## config.mk

```make
export PLATFORM = ihp-sg13g2
export DESIGN_NAME = bit_stuffer_flat
export DESIGN_NICKNAME = d
export VERILOG_FILES = /design/src/rtl/bit_stuffer_if.sv /design/src/rtl/bit_stuffer.sv /design/src/flat_wrapper.sv
export SDC_FILE = /design/constraint.sdc
export NUM_CORES = 1
export LEC_CHECK = 0
export BUFFER_PORTS_ARGS = -buffer_cell sg13g2_buf_2
export CORE_AREA = 30 30 93 96
export DETAILED_ROUTE_END_ITERATION = 16
export DIE_AREA = 0 0 123 126
export PLACE_DENSITY = 0.32
export SKIP_LAST_GASP = 1
export SYNTH_ARGS = -nofsm -noshare
export SYNTH_HDL_FRONTEND = slang
export SYNTH_SLANG_ARGS = --single-unit
```

## constraint.sdc

```tcl
create_clock -name clk -period 1.1 [get_ports clk]
set_input_delay 0 -clock clk [delete_from_list [all_inputs] [get_ports clk]]
set_output_delay 0 -clock clk [all_outputs]
set_load 0.02 [all_outputs]
```

## src/rtl/bit_stuffer_if.sv

```systemverilog
// Handshake bundle between an upstream bit source and the bit stuffer.
// The slave side is the stuffer; the master side drives unstuffed bits.
interface bit_stuffer_if;
    logic bstr_in;
    logic bstr_in_avail;
    logic in_done;
    logic in_stall;
    logic bstr_out;
    logic bstr_out_avail;
    logic out_done;

    modport master (
        output bstr_in,
        output bstr_in_avail,
        output in_done,
        input  in_stall,
        input  bstr_out,
        input  bstr_out_avail,
        input  out_done
    );

    modport slave (
        input  bstr_in,
        input  bstr_in_avail,
        input  in_done,
        output in_stall,
        output bstr_out,
        output bstr_out_avail,
        output out_done
    );
endinterface

```

## src/rtl/bit_stuffer.sv

```systemverilog
// Serial bit stuffer: inserts a 0 after every six consecutive output 1s,
// with a one-cycle upstream stall while the stuffed bit goes out.
module bit_stuffer (
    input  logic          clk,
    input  logic          rst_b,
    bit_stuffer_if.slave  bus
);
    typedef enum logic {RUN, STUFF} state_t;

    state_t     state, state_n;
    logic [2:0] ones, ones_n;
    logic       done_pend, done_pend_n;
    logic       out_q, out_n;
    logic       avail_q, avail_n;
    logic       done_q, done_n;

    assign bus.in_stall       = (state == STUFF);
    assign bus.bstr_out       = out_q;
    assign bus.bstr_out_avail = avail_q;
    assign bus.out_done       = done_q;

    always_ff @(posedge clk) begin
        if (!rst_b) begin
            state     <= RUN;
            ones      <= '0;
            done_pend <= 1'b0;
            out_q     <= 1'b0;
            avail_q   <= 1'b0;
            done_q    <= 1'b0;
        end else begin
            state     <= state_n;
            ones      <= ones_n;
            done_pend <= done_pend_n;
            out_q     <= out_n;
            avail_q   <= avail_n;
            done_q    <= done_n;
        end
    end

    always_comb begin
        state_n     = state;
        ones_n      = ones;
        done_pend_n = done_pend;
        out_n       = 1'b0;
        avail_n     = 1'b0;
        done_n      = 1'b0;
        unique case (state)
            RUN: begin
                if (bus.bstr_in_avail) begin
                    out_n   = bus.bstr_in;
                    avail_n = 1'b1;
                    if (bus.bstr_in && ones == 3'd5) begin
                        // Sixth 1: the packet end, if any, rides on the stuffed 0.
                        ones_n      = 3'd6;
                        state_n     = STUFF;
                        done_pend_n = bus.in_done;
                    end else if (bus.in_done) begin
                        ones_n = '0;
                        done_n = 1'b1;
                    end else if (bus.bstr_in) begin
                        ones_n = ones + 3'd1;
                    end else begin
                        ones_n = '0;
                    end
                end else begin
                    ones_n = '0;
                end
            end
            STUFF: begin
                out_n       = 1'b0;
                avail_n     = 1'b1;
                done_n      = done_pend;
                done_pend_n = 1'b0;
                ones_n      = '0;
                state_n     = RUN;
            end
            default: state_n = RUN;
        endcase
    end
endmodule

```

## src/flat_wrapper.sv

```systemverilog
// flat-port wrapper written by rule: the top's interface ports become plain ports
module bit_stuffer_flat 
  (clk, rst_b, bus_bstr_in, bus_bstr_in_avail, bus_in_done, bus_in_stall, bus_bstr_out, bus_bstr_out_avail, bus_out_done);
  bit_stuffer_if bus_i ();
  input  logic clk;
  input  logic rst_b;
  input wire logic [$bits(bus_i.bstr_in)-1:0] bus_bstr_in;
  input wire logic [$bits(bus_i.bstr_in_avail)-1:0] bus_bstr_in_avail;
  input wire logic [$bits(bus_i.in_done)-1:0] bus_in_done;
  output wire logic [$bits(bus_i.in_stall)-1:0] bus_in_stall;
  output wire logic [$bits(bus_i.bstr_out)-1:0] bus_bstr_out;
  output wire logic [$bits(bus_i.bstr_out_avail)-1:0] bus_bstr_out_avail;
  output wire logic [$bits(bus_i.out_done)-1:0] bus_out_done;
  assign bus_i.bstr_in = bus_bstr_in;
  assign bus_i.bstr_in_avail = bus_bstr_in_avail;
  assign bus_i.in_done = bus_in_done;
  assign bus_in_stall = bus_i.in_stall;
  assign bus_bstr_out = bus_i.bstr_out;
  assign bus_bstr_out_avail = bus_i.bstr_out_avail;
  assign bus_out_done = bus_i.out_done;
  bit_stuffer u_core (.clk(clk), .rst_b(rst_b), .bus(bus_i));
endmodule
```

# --- Word level (Yosys, flattened, before mapping) ---
# Cells that the tools add are included.
totals:
  inputBits: 5
  output_inout_bits: 4
  reg_bits: 8
  word_cells: 32
classes:
  eq_ne: 3
  n_reduce_logical: 2
  mux: 19
  addsub: 1
  bitwise: 1
op_table:
  columns: ["op", "count"]
  rows:
  - ["2-to-1 mux 3 bit", 4]
  - ["one-hot mux 1 bit (2 select lines)", 5]
  - ["2-to-1 mux 1 bit", 9]
  - ["one-hot mux 3 bit (2 select lines)", 1]
  - ["adder 3 x 1 -> 3 bit (second input constant)", 1]
  - ["== test 3 bit (second input constant)", 1]
  - ["!= test 2 x 1 -> 1 bit (second input constant)", 1]
  - ["!= test 2 bit (second input constant)", 1]
  - ["AND reduction 2 bit", 1]
  - ["logical AND 1 bit", 1]
  - ["inverter 1 bit", 1]

# --- Logic depth before layout (Yosys ltp) ---
# Gate-level depths: netlist (run 1).
logic_depth:
  word_depth: 6
  mapped_depth: 3
  ltp_nobuf: 3

# --- Worst setup path after synthesis (run 1) ---
# No wires, ideal clock.
synth_timing:
  path_type: "register -> register"
  startpoint: "register u_core.state, in the netlist u_core.bus.in_stall"
  endpoint: "register u_core.ones[2]"
  setup_slack_ps: 401
  synth_period_minus_slack_ps: 699
  setup_ps: 138
  arrival_time_ps: 561
  t_required_ps: 962
  n_path_buf: 0
  path_stages_with_launch: 4
  cell_sequence: "dfrbpq_1 -> nor2b_2 -> nand3_1 -> a221oi_1"
synth_via:
  elab_chain_len: 2
synth_lines:
  columns: ["item", "line", "source"]
  rows:
  - ["from (decl)", "bit_stuffer.sv:10", "state_t state, state_n;"]
  - ["from (signal assigned)", "bit_stuffer.sv:31", "state <= state_n;"]
  - ["inverter 1 bit", "bit_stuffer.sv:47", "unique case (state)"]
  - ["one-hot mux 3 bit (2 select lines) *", "bit_stuffer.sv:47", null]
  - ["to (signal assigned)", "bit_stuffer.sv:32", "ones <= ones_n;"]
  - ["to (decl)", "bit_stuffer.sv:11", "logic [2:0] ones, ones_n;"]
# Mark *: on every way between the ends. The rest lies on a longest branch, timed or not.
# A chain may end at the register's enable or synchronous reset.

==> results of run 1 <==
final timing paths:
check | startpoint | to | depth (start not counted)
worst max-delay path | rst_b | u_core.ones[2] | 5
worst max register to register | u_core.bus.in_stall | u_core.ones[2] | 3
worst min register to register | u_core.done_pend | u_core.bus.out_done | 2
worst min-delay path | bus_bstr_in_avail | u_core.bus.bstr_out_avail | 3
critical path: stages:
cell           delay [ns]
dlygate4sd3_1        0.34
buf_2                0.08
nor2b_2              0.12
nand3_1              0.21
a221oi_1             0.13
kinds of logic (layout without fill, tap and decap cells):
kind of cell	count (synthesis)	after routing	synth area share
compound gates	6	6	0.0951
buf+inv	5	18	0.0408
simple gates	17	17	0.239
flops	8	8	0.587
mux	1	1	0.0272
other cells	1	8	0.0109
registers in the layout, indices dropped and copies added (netlist names):
register                   flops
u_core.ones                    3
u_core.bus.bstr_out            1
u_core.bus.bstr_out_avail      1
u_core.bus.in_stall            1
u_core.bus.out_done            1
u_core.done_pend               1
per-layer routing:
metal	vias to the layer above	share of wire	global-route usage	wire, um
Metal5	-	0	0	0
Metal4	0	0	0	0
Metal3	0	0.42	0.0225	492
Metal2	107	0.58	0.0251	674
Metal1	163	-	-	-
power groups by stage:
stage               combinational [mW]  sequential [mW]  clock, mW
floorplan                       0.0121            0.408          0
global placement                0.0288            0.405          0
detailed placement              0.0280            0.405          0
CTS                             0.0302            0.399      0.121
global route                    0.0359            0.399      0.132
finish                          0.0315            0.399      0.116
final cells by class:
cell class	instances	area, sq um	area share
inverter	5	27.2	0.0320
multi-input combinational	24	241	0.284
timing repair buffer	10	105	0.124
clock buffer	3	27.2	0.0320
sequential	8	392	0.461
tie	8	58.1	0.0682
synthesized netlist by cell type:
cell type / instances / area [sq um]
o21ai_1: 2 / 18.1
nor2b_1: 1 / 9.07
nor2_1: 2 / 14.5
a221oi_1: 1 / 14.5
nand3_1: 3 / 27.2
and2_1: 3 / 27.2
nand2_1: 3 / 21.8
dfrbpq_1: 8 / 392
tiehi: 1 / 7.26
a21o_1: 1 / 12.7
inv_1: 5 / 27.2
nand3b_1: 2 / 25.4
a21oi_1: 2 / 18.1
mux2_1: 1 / 18.1
nor3_1: 1 / 9.07
nor2b_2: 2 / 25.4
per-stage QoR:
stage | power, mW | setup WS [ns] | hold WS [ns] | util
floorplan | 0.420 | 0.401 | 0.0581 | -
global placement | 0.434 | 0.251 | 0.159 | 0.197
detailed placement | 0.433 | 0.315 | 0.163 | 0.197
CTS | 0.550 | 0.212 | 0.000341 | 0.208
global route | 0.567 | 0.147 | 0.0680 | 0.212
finish | 0.547 | 0.234 | 0.0627 | 0.212
==> summary.md, run 1 <==
| Metric | Value |
|---|---|
| First-pass GRT wire length | 1750 um |
| Post-DRT Antenna Nets | 0 |
| Most frequent cells in the layout | buf_2 (11), dfrbpq_1 (8), tiehi (8) |
| Placed cell count | 53 |
| Req. time, crit path | 1.12 ns |
| Ys Warns | 1 |
| Cell Rows | 17 |
| Initial DRC count | 5 |
| Drt total wl | 1170 um |
| Post-CTS Hold Buffers | 1 |
| Hpwl dp | 959 um |
| Hold violation total from the final report | 0 |
| Commonest non-fill, non-tap cell in the layout | buf_2 |
| Final setup TNS | 0 ns |
| # setup viols final | 0 |
| Non-Filler Instances | 58 |
| DRC errors left | 0 |
| Ratio of cells with drive above 1 in the final layout | 0.224 |
| Die width | 123 um |
| Antenna diode count | 0 |
| H-tree depth | 1 |
| Chip height | 126 um |
| Ports | 9 |
| TritonCTS clock tree | done |
| FMAX | 1.15 GHz |
| Max Cap Viol | 0 |
| Drt first pass iters | 2 |
| Reg2Reg Setup Slack | 0.32 ns |
| Mapped Cells | 38 |
| Worst Setup End Kind | register |
| Min-delay worst type | primary input to register |
| Total track usage | 0.0119 |
| Critical path fanouts, max | 5 |
| Sequential share of the synthesized area | 0.587 |
| Die Footprint | 15,500 sq um |
| Net Sw Power | 0.0803 mW |
| PortBufs | 8 |
| RSZ-0062 raised after global routing | no |
| Fill cells | 289 |
| Sw frac | 0.147 |
| Via/cell ratio | 4.66 |
| Register bit count reported by yosys | 8 |
| Vias | 270 |
| Clock buffer count from CTS | 3 |
| Status | completed |
| Synth unique cells | 16 |
| Critical path class | primary input to register |
| Post_cts resized | 0 |
| Final worst path period share | 0.787 |
| Slew headroom | 0.917 |
| Crit start category | primary input |
| Number of max-fanout violations in the final report | 0 |
| PwrDens | 643 nW/um^2 |
| Fin nets | 65 |
| Worst-path clk slew | 0.05 ns |
| Tmin final | 0.866 ns |
| Core Box Area | 4010 sq um |
| Setup Buffers After CTS | 0 |
| Pleak | 200 nW |
| Sequential group share of total power | 0.730 |
| Later-pin clock latency in the skew report | 0.15 ns |
| Worst EP arrival | 0.88 ns |
| Cell Area, Synth | 668 sq um |
| Slew of the pin with the lowest slew margin | 0.207 ns |
| DR WL/cell | 20.1 um |
| Routability-driven placement congestion ratio | 0.469 |
| Placed Area | 791 sq um |
| VDD IR max | 1.92 mV |
| Final Cell Area | 851 sq um |
| Pint | 0.467 mW |
| Total gr overflow | 0 |
| Final slew viol count | 0 |
| Power share of the clock group | 0.213 |
| Comb pwr share | 0.058 |
| Initial antenna violation count | 0 |
| Clk_skew | 0.00208 ns |
| Syn Area/Cell | 17.6 sq um |
| Layout area overhead | 27.4% |
| CTS Buffer Depth | 2 |
| CTS sink count | 8 |
| Vias in the first global route | 292 |
| CTS root buffer | buf_2 |
| Largest net degree at the start of global routing | 6 |
| Initial Util | 0.167 |
| Well tap count | 0 |
(Power assumes the default switching activity.)
==> run 2: changes to the inputs <==
==> constraint.sdc (replaced) <==
create_clock -name clk -period 0.86 [get_ports clk]
set_input_delay 0 -clock clk [delete_from_list [all_inputs] [get_ports clk]]
set_output_delay 0 -clock clk [all_outputs]
set_load 0.02 [all_outputs]
==> summary.md, run 2 (synthesis gave the netlist of run 1 again) <==
| Metric | Value |
|---|---|
| Post-DRT Antenna Nets | 0 (unchanged) |
| Ports | 9 (unchanged) |
| Largest Register | u_core.ones |
| Net Sw Power | 0.101 mW (+26%) |
| R2r startpoint | u_core.ones[2] |
| Critical path class | primary input to register |
| Max reg flops | 3 (unchanged) |
| Reg2Reg Setup Slack | 0.14 ns (-0.18 ns) |
| Drt first pass iters | 2 (unchanged) |
| Most frequent cells in the layout | buf_2 (11), dfrbpq_1 (8), tiehi (8) |
| Well tap count | 0 (unchanged) |
| Die width | 123 um (unchanged) |
| Initial antenna violation count | 0 (unchanged) |
| Pint | 0.599 mW (+28%) |
| CP Depth | 5 (unchanged) |
| Comb pwr share | 0.060 (+0.002) |
| Metal4 wire length | 7 um (+7 um) |
| Number of max-fanout violations in the final report | 0 (unchanged) |
| Clock buffer count from CTS | 3 (unchanged) |
| Sequential group share of total power | 0.729 (about the same) |
| Pleak | 197 nW (-1.2%) |
| Sw frac | 0.145 (-0.00181) |
| Ratio of cells with drive above 1 in the final layout | 0.237 (+0.0132) |
| Pwr Total | 0.700 mW (+28%) |
| R2R depth | 3 (unchanged) |
| CTS Buffer Depth | 2 (unchanged) |
| Drt total wl | 1180 um (+1.0%) |
| Delay-heaviest family, CP | buffers and inverters |
| Slowest CP cell | dlygate4sd3_1 |
| Cell Rows | 17 (unchanged) |
| Post_cts resized | 0 (unchanged) |
| Initial DRC count | 3 (-2) |
| Clk_skew | 0.0000477 ns (-0.00203 ns) |
| Final setup TNS | 0 ns (unchanged) |
| Final Cell Area | 865 sq um (+1.7%) |
| Layout area overhead | 29.6% |
| Placed Area | 791 sq um (unchanged) |
| Vias | 282 (+4.4%) |
| CP max stage delay | 0.36 ns (+0.02 ns) |
| Slew headroom | 0.957 (+0.0396) |
| Crit path to | u_core.ones[2] |
| Initial Util | 0.167 (unchanged) |
| Max Cap Viol | 0 (unchanged) |
| Hold violation total from the final report | 0 (unchanged) |
| Sequential Area | 392 sq um (unchanged) |
| Routability-driven placement congestion ratio | 0.469 (unchanged) |
| Fin Hold WS | 0.0128 ns (-0.0500 ns) |
| Hpwl dp | 999 um (+4.2%) |
| Slew of the pin with the lowest slew margin | 0.108 ns (-0.0992 ns) |
| Via/cell ratio | 4.78 (+2.7%) |
| Worst Setup End Kind | register |
| Worst-path clk slew | 0.05 ns (about the same) |
| Post-layout util | 0.216 (+0.00362) |
| Critical path fanouts, max | 4 (-1) |
| Core Box Area | 4010 sq um (unchanged) |
| Commonest non-fill, non-tap cell in the layout | buf_2 |
| Metal2 wire length | 648 um (-3.9%) |
| TritonCTS clock tree | done |
| DR WL/cell | 20.0 um (-0.68%) |
| Vias in the first global route | 302 (+3.4%) |
| Final slew viol count | 0 (unchanged) |
| Crit start category | primary input |
| Wire length on Metal3 | 523 um (+6.3%) |
| Count of buffer and inverter cells on the critical path | 3 (+1) |
| Die Footprint | 15,500 sq um (unchanged) |
| VDD IR max | 2.71 mV (+41%) |
| FMAX | 1.35 GHz |
| PortBufs | 8 (unchanged) |
| PwrDens | 809 nW/um^2 (+26%) |
| DRC errors left | 0 (unchanged) |
| Total track usage | 0.0119 (+0.0000644) |
| CTS sink count | 8 (unchanged) |
| Antenna diode count | 0 (unchanged) |
| Chip height | 126 um (unchanged) |
| First-pass GRT wire length | 1850 um (+5.8%) |
| Min-delay worst type | primary input to register |
| R2R Path End | u_core.done_pend |
| Later-pin clock latency in the skew report | 0.15 ns (about the same) |
| Fill cells | 294 (+1.7%) |
| Critical Path Source | bus_in_done |
| H-tree depth | 1 (unchanged) |
| Largest net degree at the start of global routing | 6 (unchanged) |
| Critical path cell sequence | dlygate4sd3_1 > buf_2 > inv_1 > nand3b_1 > a221oi_1 |
| Status | completed |
| Req. time, crit path | 0.87 ns (-0.25 ns) |
| Multi-input logic area | 241 sq um (unchanged) |
| Fin nets | 66 (+1.5%) |
| Total gr overflow | 0 (unchanged) |
| Final worst path period share | 0.861 |
| CTS root buffer | buf_2 |
| # setup viols final | 0 (unchanged) |
| Tmin final | 0.740 ns |
| Power share of the clock group | 0.210 (-0.003) |
| RSZ-0062 raised after global routing | no |
| Worst EP arrival | 0.75 ns (-0.13 ns) |
-- run 2: repair_timing --
| action | in CTS | in global routing |
|---|---|---|
| setup buffers | 0 | 1 |
| hold buffers | 2 | 0 |
| endpoints found under the setup margin | 0 | 2 |
| hold endpoints to repair | 2 | 0 |
-- run 2: worst min-delay path: cells and delay by family --
kind,cells,cell delay [ns]
buf+inv,2,0.09
compound gates,1,0.04
-- run 2: cell type report --
type | count | area share
Timing Repair Buffer | 11 | 0.138
Sequential cell | 8 | 0.453
Multi-Input combinational cell | 24 | 0.279
Inverter | 5 | 0.0314
Tie cell | 8 | 0.0671
Clock buffer | 3 | 0.0314
-- run 2: power by group through the flow --
stage,registers (mW),clock network [mW],logic [mW]
final,0.511,0.147,0.0423
after global routing,0.510,0.170,0.0474
after CTS,0.510,0.156,0.0412
after detailed placement,0.518,0,0.0358
after global placement,0.519,0,0.0369
after floorplan,0.521,0,0.0155
-- run 2: through the flow --
step,setup slack [ns],cells
2_1_floorplan,0.161,45
3_3_place_gp,0.0115,53
3_5_place_dp,0.0707,53
4_1_cts,0.0510,58
5_1_grt,0.0770,59
6_report,0.120,59
-- run 2: layer usage --
layer	global-route usage	up-vias	share of wire
Metal1	-	165	-
Metal2	0.0254	115	0.55
Metal3	0.0225	2	0.44
Metal4	0	0	0.0059
Metal5	0	-	0
-- run 2: worst min-delay path by stage --
stage,to,cells past startpoint,start,slack [ns]
6_report,u_core.bus.bstr_out_avail,3,rst_b,0.01
5_1_grt,u_core.bus.bstr_out_avail,3,rst_b,0.005
4_1_cts,u_core.bus.bstr_out_avail,3,rst_b,0.009
3_5_place_dp,u_core.ones[0],2,bus_in_done,0.16
3_3_place_gp,u_core.ones[0],2,bus_in_done,0.16
2_1_floorplan,u_core.ones[0],1,bus_in_done,0.06
==> run 3: changes to the inputs <==
==> constraint.sdc (replaced) <==
create_clock -name clk -period 0.86 [get_ports clk]
set_input_delay 0.043 -clock clk [delete_from_list [all_inputs] [get_ports clk]]
set_output_delay 0.043 -clock clk [all_outputs]
set_load 0.02 [all_outputs]
==> summary.md, run 3 (synthesis gave the netlist of run 1 again) <==
| Metric | Value |
|---|---|
| Status | completed |
| Worst hold endpoint | u_core.ones[0] |
| Final slew viol count | 0 (unchanged) |
| R2r startpoint | u_core.ones[2] |
| Critical path cell sequence | nor2b_2 > nand3_1 > mux2_1 |
| Fin Hold WS | 0.0380 ns (+0.0253 ns) |
| Hold path startpoint | bus_in_done |
| RSZ-0062 raised after global routing | no |
| Initial Util | 0.167 (unchanged) |
| Via/cell ratio | 4.86 (+1.7%) |
| DRC errors left | 0 (unchanged) |
| Total track usage | 0.0118 (-0.000129) |
| TritonCTS clock tree | done |
| Die Footprint | 15,500 sq um (unchanged) |
| Well tap count | 0 (unchanged) |
| Crit start category | register |
| R2R depth | 3 (unchanged) |
| Tmin final | 0.720 ns (-0.0197 ns) |
| Core Box Area | 4010 sq um (unchanged) |
| CTS Buffer Depth | 2 (unchanged) |
| CTS root buffer | buf_2 |
| Total gr overflow | 0 (unchanged) |
| Clock buffer count from CTS | 3 (unchanged) |
| PortBufs | 8 (unchanged) |
| Final setup TNS | 0 ns (unchanged) |
| Post-CTS Hold Buffers | 0 (-2) |
| Number of max-fanout violations in the final report | 0 (unchanged) |
| Clk_skew | 0.0000432 ns (-0.00000457 ns) |
| Commonest non-fill, non-tap cell in the layout | buf_2 |
| Max Cap Viol | 0 (unchanged) |
| FMAX | 1.39 GHz (+2.7%) |
| Max reg flops | 3 (unchanged) |
| Worst EP arrival | 0.76 ns (about the same) |
| Initial antenna violation count | 0 (unchanged) |
| Largest Register | u_core.ones |
| Post_cts resized | 0 (unchanged) |
| Reg2Reg Setup Slack | 0.14 ns (about the same) |
| Chip height | 126 um (unchanged) |
| Critical path fanouts, max | 4 (unchanged) |
| Pleak | 199 nW (+0.80%) |
| Later-pin clock latency in the skew report | 0.15 ns (about the same) |
| Min-delay worst type | primary input to register |
| Initial DRC count | 3 (unchanged) |
| Worst Setup End Kind | register |
| Fill cells | 295 (+0.34%) |
| DR WL/cell | 20.5 um (+2.6%) |
| Routability-driven placement congestion ratio | 0.469 (unchanged) |
| CP max stage delay | 0.21 ns (-0.15 ns) |
| First-pass GRT wire length | 1820 um (-1.6%) |
| Drt total wl | 1170 um (-0.85%) |
| Vias | 277 (-1.8%) |
| Ratio of cells with drive above 1 in the final layout | 0.246 (+0.00833) |
| Req. time, crit path | 0.90 ns (+0.03 ns) |
| Drt first pass iters | 2 (unchanged) |
| Die width | 123 um (unchanged) |
| Fin nets | 64 (-3.0%) |
| Most frequent cells in the layout | buf_2 (11), dfrbpq_1 (8), tiehi (8) |
| Layout area overhead | 24.7% |
| Cell Rows | 17 (unchanged) |
| VDD IR max | 2.63 mV (-3.1%) |
| Hold path cells | 2 (-1) |
| Vias in the first global route | 295 (-2.3%) |
| PwrDens | 835 nW/um^2 (+3.1%) |
| Worst-path clk slew | 0.05 ns (about the same) |
| Final worst path period share | 0.838 (-0.0229) |
| Hold violation total from the final report | 0 (unchanged) |
| Critical path class | register to register |
| Hpwl dp | 999 um (unchanged) |
| Slew headroom | 0.957 (about the same) |
| Ports | 9 (unchanged) |
| # setup viols final | 0 (unchanged) |
| Slowest CP cell | dfrbpq_1 |
| Post-DRT Antenna Nets | 0 (unchanged) |
| H-tree depth | 1 (unchanged) |
| Slew of the pin with the lowest slew margin | 0.108 ns (+0.000000238 ns) |
| Antenna diode count | 0 (unchanged) |
| CTS sink count | 8 (unchanged) |
| R2R Path End | u_core.done_pend |
| Largest net degree at the start of global routing | 6 (unchanged) |
run 3: cell count changes in the layout (fill, tap and decap cells not counted), sizes merged:
cell / delta
dlygate4sd3: -2
run 3: critical path, delay by kind of cell (launching register included):
kind / cells / cell delay, ns
and+or+nand+nor: 2 / 0.26
DFF: 1 / 0.21
muxes: 1 / 0.14
run 3: worst max-delay path by stage:
| stage | cells past startpoint | slack (ns) | from | to |
|---|---|---|---|---|
| after global placement | 3 | 0.01 | u_core.bus.in_stall | u_core.ones[2] |
| after CTS | 3 | 0.05 | u_core.bus.in_stall | u_core.ones[0] |
| final | 3 | 0.14 | u_core.ones[2] | u_core.done_pend |
| after floorplan | 3 | 0.16 | u_core.bus.in_stall | u_core.ones[2] |
| after detailed placement | 3 | 0.07 | u_core.bus.in_stall | u_core.ones[0] |
| after global routing | 4 | 0.08 | u_core.bus.in_stall | u_core.ones[0] |
run 3: metrics by stage:
step                      total power [mW]  instance area [sq um]  instances  worst slack, ns   util
after floorplan                      0.537                    719         45            0.161      -
after global placement               0.555                    791         53           0.0115  0.197
after detailed placement             0.554                    791         53           0.0707  0.197
after CTS                            0.703                    818         56           0.0510  0.204
after global routing                 0.722                    833         57           0.0770  0.208
final                                0.695                    833         57            0.140  0.208
run 3: where the power goes:
| part | switching [mW] | internal, mW | total (mW) |
|---|---|---|---|
| clock | 0.0781 | 0.0690 | 0.147 |
| combinational | 0.0211 | 0.0158 | 0.0369 |
| sequential | 0.00170 | 0.509 | 0.511 |
| total | 0.101 | 0.594 | 0.695 |
run 3: repair_timing:
| action | CTS | global route |
|---|---|---|
| endpoints found under the setup margin | 0 | 2 |
| hold endpoints to repair | 0 | 0 |
| setup buffers | 0 | 1 |
run 3: layout make-up:
cell class | count | area (sq um) | area share
Multi-Input combinational cell | 24 | 241 | 0.290
Sequential cell | 8 | 392 | 0.471
Inverter | 5 | 27.2 | 0.0327
Timing Repair Buffer | 9 | 87.1 | 0.105
Clock buffer | 3 | 27.2 | 0.0327
Tie cell | 8 | 58.1 | 0.0697
run 3: routing by layer:
| metal | vias up | global-route usage | wire length, um |
|---|---|---|---|
| Metal2 | 114 | 0.0245 | 632 |
| Metal3 | 2 | 0.0227 | 529 |
| Metal5 | - | 0 | 0 |
| Metal1 | 161 | - | - |
| Metal4 | 0 | 0 | 7 |
